`config.mk`:
```
export PLATFORM = asap7
export DESIGN_NAME = rob_core
export DESIGN_NICKNAME = d
export VERILOG_FILES = /design/src/rtl/rob_core.sv
export SDC_FILE = /design/constraint.sdc
export NUM_CORES = 2
export LEC_CHECK = 0
export BUFFER_PORTS_ARGS = -buffer_cell BUFx2_ASAP7_75t_R
export CAP_MARGIN = 20
export CORE_MARGIN = 1
export CORE_UTILIZATION = 60
export CORNER = BC
export CTS_CLUSTER_DIAMETER = 8
export DETAILED_ROUTE_END_ITERATION = 12
export GPL_TIMING_DRIVEN = 0
export PLACE_DENSITY_LB_ADDON = 0.05
export SKIP_LAST_GASP = 1
export SYNTH_ARGS = -nofsm -noshare
export SYNTH_HDL_FRONTEND = slang
export SYNTH_SLANG_ARGS = --single-unit
export TNS_END_PERCENT = 20
```
`constraint.sdc`:
```
# times in ps, capacitances in fF
create_clock -name clk -period 320 [get_ports clk]
set_input_delay 16 -clock clk [delete_from_list [all_inputs] [get_ports clk]]
set_output_delay 16 -clock clk [all_outputs]
set_load 2 [all_outputs]
```
`src/rtl/rob_core.sv`:
```
// In-order reorder buffer: single dispatch, CDB completion, single in-order commit.
// A flushing commit redirects fetch and empties the whole buffer.
module rob_core #(
  parameter int ROB_DEPTH    = 32,
  parameter int ROB_ID_WIDTH = $clog2(ROB_DEPTH),
  parameter int ARCH_WIDTH   = 5,
  parameter int PRF_WIDTH    = 6,
  parameter int HISTORY_BITS = 8
) (
  input  logic                    clk,
  input  logic                    rst,
  input  logic                    disp_valid,
  input  logic [ARCH_WIDTH-1:0]   disp_arch,
  input  logic [PRF_WIDTH-1:0]    disp_phy,
  input  logic [31:0]             disp_pc,
  input  logic                    disp_br_pred_valid,
  input  logic                    disp_br_pred,
  input  logic [HISTORY_BITS-1:0] disp_pht_index,
  output logic                    disp_ready,
  output logic [ROB_ID_WIDTH-1:0] disp_rob_id,
  input  logic                    cdb_valid,
  input  logic [ROB_ID_WIDTH-1:0] cdb_rob_id,
  input  logic                    cdb_br_taken,
  input  logic [31:0]             cdb_pc_next,
  input  logic                    cdb_br_flush,
  output logic                    commit_valid,
  output logic [ARCH_WIDTH-1:0]   commit_arch,
  output logic [PRF_WIDTH-1:0]    commit_phy,
  output logic [31:0]             commit_pc,
  output logic                    commit_br_valid,
  output logic                    commit_br_taken,
  output logic [HISTORY_BITS-1:0] commit_pht_index,
  output logic                    flush,
  output logic [31:0]             flush_pc,
  output logic                    empty
);

  logic [ROB_DEPTH-1:0]    valid_q, ready_q;
  logic [ROB_DEPTH-1:0]    br_pred_valid_q, br_pred_q, br_result_q, br_jal_flush_q;
  logic [ARCH_WIDTH-1:0]   arch_q      [ROB_DEPTH];
  logic [PRF_WIDTH-1:0]    phy_q       [ROB_DEPTH];
  logic [31:0]             pc_q        [ROB_DEPTH];
  logic [31:0]             pc_next_q   [ROB_DEPTH];
  logic [HISTORY_BITS-1:0] pht_index_q [ROB_DEPTH];

  logic [ROB_ID_WIDTH:0]   head_q, tail_q;
  logic [ROB_ID_WIDTH-1:0] head_idx, tail_idx;
  logic                    full, disp_fire, cdb_fire;
  logic                    unused_br_pred;

  assign head_idx = head_q[ROB_ID_WIDTH-1:0];
  assign tail_idx = tail_q[ROB_ID_WIDTH-1:0];

  assign empty = (head_q == tail_q);
  assign full  = (head_idx == tail_idx) && (head_q[ROB_ID_WIDTH] != tail_q[ROB_ID_WIDTH]);

  assign disp_ready  = !full;
  assign disp_rob_id = tail_idx;

  assign commit_valid     = valid_q[head_idx] && ready_q[head_idx];
  assign commit_arch      = arch_q[head_idx];
  assign commit_phy       = phy_q[head_idx];
  assign commit_pc        = pc_q[head_idx];
  assign commit_br_valid  = br_pred_valid_q[head_idx];
  assign commit_br_taken  = br_result_q[head_idx];
  assign commit_pht_index = pht_index_q[head_idx];

  assign flush    = commit_valid && br_jal_flush_q[head_idx];
  assign flush_pc = flush ? pc_next_q[head_idx] : '0;

  // A flushing commit discards any same-cycle dispatch or completion.
  assign disp_fire = disp_valid && !full && !flush;
  assign cdb_fire  = cdb_valid && valid_q[cdb_rob_id] && !flush;

  // Predicted direction is stored with the entry but not consumed at commit.
  assign unused_br_pred = ^br_pred_q;

  always_ff @(posedge clk or posedge rst) begin
    if (rst) begin
      valid_q <= '0;
      ready_q <= '0;
      head_q  <= '0;
      tail_q  <= '0;
    end else if (flush) begin
      valid_q <= '0;
      ready_q <= '0;
      head_q  <= '0;
      tail_q  <= '0;
    end else begin
      if (commit_valid) begin
        valid_q[head_idx] <= 1'b0;
        head_q            <= head_q + 1'b1;
      end
      if (disp_fire) begin
        valid_q[tail_idx] <= 1'b1;
        ready_q[tail_idx] <= 1'b0;
        tail_q            <= tail_q + 1'b1;
      end
      if (cdb_fire) begin
        ready_q[cdb_rob_id] <= 1'b1;
      end
    end
  end

  // Payload fields need no reset: they are only observed behind valid && ready.
  always_ff @(posedge clk) begin
    if (disp_fire) begin
      arch_q[tail_idx]          <= disp_arch;
      phy_q[tail_idx]           <= disp_phy;
      pc_q[tail_idx]            <= disp_pc;
      pht_index_q[tail_idx]     <= disp_pht_index;
      br_pred_valid_q[tail_idx] <= disp_br_pred_valid;
      br_pred_q[tail_idx]       <= disp_br_pred;
      br_result_q[tail_idx]     <= 1'b0;
      br_jal_flush_q[tail_idx]  <= 1'b0;
    end
    if (cdb_fire) begin
      br_result_q[cdb_rob_id]    <= cdb_br_taken;
      pc_next_q[cdb_rob_id]      <= cdb_pc_next;
      br_jal_flush_q[cdb_rob_id] <= cdb_br_flush;
    end
  end

endmodule

```
==> impl_metrics.toml <==
[clock_network]
tritoncts = "built"
htreeDepth = 4
cts_buffer_depth = 4
clk_latency_ps = 112
numClockSinks = 2828
cts_buffers = 183
path_clk_slew_ps = 14
clockRootBuffer = "BUFx16f"

[power]
p_per_area_nw_per_um2 = 33800
p_leak_nw = 1640
irDropWorstVdd_mv = 19.2

[sta]
fin_crit_ps = 454
finalSetupViolCount = 2915
maxSlewHeadroom_pct = 39.6
worst_hold_slack_ps = 15.4
max_freq_mhz = 2200
clock_skew_ps = 14.6
setup_ws_ps = -134
period_share_pct = 142
rsz0062_at_grt = "true"
worst_slew_pin_slew_ps = 193
tns_ps = -239360
final-hold-violation-count = 0
slew_violations = 0

[yosys]
syn_area_per_cell_sq_um = 0.130
synthesis.yosys.warnings = 1
synth_cell_types = 41
synth_seq_cells = 2828
synthArstFlopShare_pct = 2.69
ys_seq_area_share_pct = 39.5
synth_ff_type = "DFFHQNx1"
synthesis.instances = 16184
syn_area_sq_um = 2110

[floorplanning]
start_util_pct = 60.2
die_width_um = 61.3
std_cell_rows = 219
die_y_um = 61.3
coreArea_sq_um = 3500
io_pins = 190
die_area_sq_um = 3750

[placed_design]
port_buffers = 185
pre_cts_ws_ps = -101
place_congestion = 0.761
dpl.hpwl_um = 72800

[setup_path]
worstPathRequired_ps = 425
cp-end-kind = "flip-flop"
crit_arrival_ps = 559
cp-start-kind = "flip-flop"
cp_max_fo = 10
worstSetupPathType = "flip-flop to flip-flop"

[cells_and_area]
antenna_cells = 0
layout_commonest_cell = "OA211x2"
most-common-layout-cells = "OA211x2, DFFHQNx1, BUFx2, INVx1, AOI21x1"
final_util_pct = 66.5
fillers = 18711
fin_nets = 17394
syn_to_final_growth_pct = 10.5
multi_input_area_sq_um = 1050
layout-drive-gt1-share_pct = 46.8
seq_area_sq_um = 831

[route]
wl_m3_um = 37600
via_count = 200221
wirelength_um = 99700
routed_via_density = 11.1
drt_first_pass_iters = 8
wl_m4_um = 28800
drtIter0Drc = 7201
ant_nets = 0
drc = 0
wl_per_cell_um = 5.51
wl_m2_um = 25300

[global_route]
track_usage_pct = 29.9
grt_pass1_wl_um = 125000
grt.overflow.total = 0
grt_pass1_vias = 149759
grt_max_degree = 41

[min_path]
min_path_type = "primary input to async pin"

[status]
violations = "negative setup slack"
status = "finished with violations"

[flow_run]
maxCapViolCount = 0
[layer usage]
metal  part of all wire, %  global-route usage (%)
M7                   0.039                       0
M6                     1.6                    1.24
M5                     6.4                    10.6
M4                      29                    31.7
M3                      38                    48.1
M2                      25                    59.5
[per-stage QoR]
stage	instance area, sq um	power [W]	std cells
after floorplan	2110	0.0509	16259
after global placement	2140	0.0602	17103
after detailed placement	2140	0.0604	17105
after CTS	2320	0.0756	18081
after global routing	2330	0.0782	18109
final	2330	0.0786	18109
[cell usage after synthesis (all sizes together) (2+ instances only)]
cell / n / area (sq um)
BUF: 1987 / 154
OR4: 175 / 17.9
XNOR2: 2 / 0.321
OR5: 9 / 1.05
OR2: 2 / 0.175
AO211: 52 / 12.1
AO32: 45 / 5.25
OA211: 4057 / 473
OR3: 3 / 0.262
AOI211: 5 / 0.875
AOI22: 2 / 0.292
AND3: 92 / 8.08
AND2: 49 / 4.29
DFFASRHQN: 76 / 28.8
AO221: 3 / 0.437
OA21: 715 / 73.0
XOR2: 2 / 0.321
AND4: 28 / 2.96
AO21: 1423 / 125
AOI21: 1454 / 170
INV: 1621 / 71.0
AO33: 4 / 0.583
OAI21: 97 / 11.3
AO31: 64 / 14.9
NAND2: 1375 / 120
NOR2: 86 / 7.64
DFFHQN: 2752 / 802
[final cells by class]
type | instances | area share (%)
buffer | 1985 | 7.37
tie | 76 | 0.143
sequential | 2828 | 35.7
timing repair inverter | 1 | 0.00251
clock buffer | 243 | 3.92
tap | 659 | 0.826
timing repair buffer | 855 | 2.88
inverter | 1621 | 3.05
clock inverter | 94 | 0.957
multi-input combinational | 9747 | 45.1
[report_power, final]
part	total, W	switching, W	internal, W
logic	0.0385	0.0241	0.0144
registers	0.0252	0.00312	0.0221
clock network	0.0149	0.00605	0.00884
[cell families (layout without fill, tap and decap cells)]
| family | count (synthesis) | after routing | share of synthesized area [%] |
|---|---|---|---|
| AO/OA/AOI/OAI | 7923 | 7923 | 42.1 |
| XOR/XNOR | 4 | 4 | 0.0305 |
| buffers and inverters | 3608 | 4799 | 10.7 |
| flip-flops | 2828 | 2828 | 39.5 |
| other | 1 | 76 | 0.00208 |
| AND/OR/NAND/NOR | 1820 | 1820 | 7.73 |
[worst max-delay path, stage by stage (launching register included)]
cell         delay [ps]
DFFASRHQNx1          43
BUFx6f               18
BUFx3                16
BUFx4f               17
BUFx6f               17
AOI22x1              12
AND3x1               21
AOI21x1              32
BUFx3                30
AND3x2               55
OAI21x1              81
BUFx2                53
AO21x1               22
[sequential cells by signal, summed over array words and instances (netlist names), 32 cells and up]
signal	flops
arch_q	160
br_result_q	32
br_jal_flush_q	32
ready_q	32
valid_q	32
pc_q	1024
br_pred_valid_q	32
pht_index_q	256
pc_next_q	1024
phy_q	192
[final timing paths]
path | from | endpoint | slack (ps) | cells after the start
worst max register to register | head_q[1] | pht_index_q[15][2] | -134 | 12
worst max-delay path | head_q[1] | pht_index_q[15][2] | -134 | 12
worst min-delay path | rst | valid_q[22] | 15 | 9
min in group clk | disp_pc[18] | pc_q[30][18] | 17 | 8
worst min register to register | pc_next_q[23][16] | pc_next_q[23][16] | 36 | 1
max in group asynchronous | rst | tail_q[5] | 203 | 10
[what timing repair did]
item	CTS	global route
setup buffers	40	17
hold buffers	591	0
endpoints found under the hold margin	2844	0
endpoints found under the setup margin	2917	2917
resized for setup	489	179
cloned	8	13
pin swaps	18	35
Note: power is estimated with default switching activity, not from simulation.
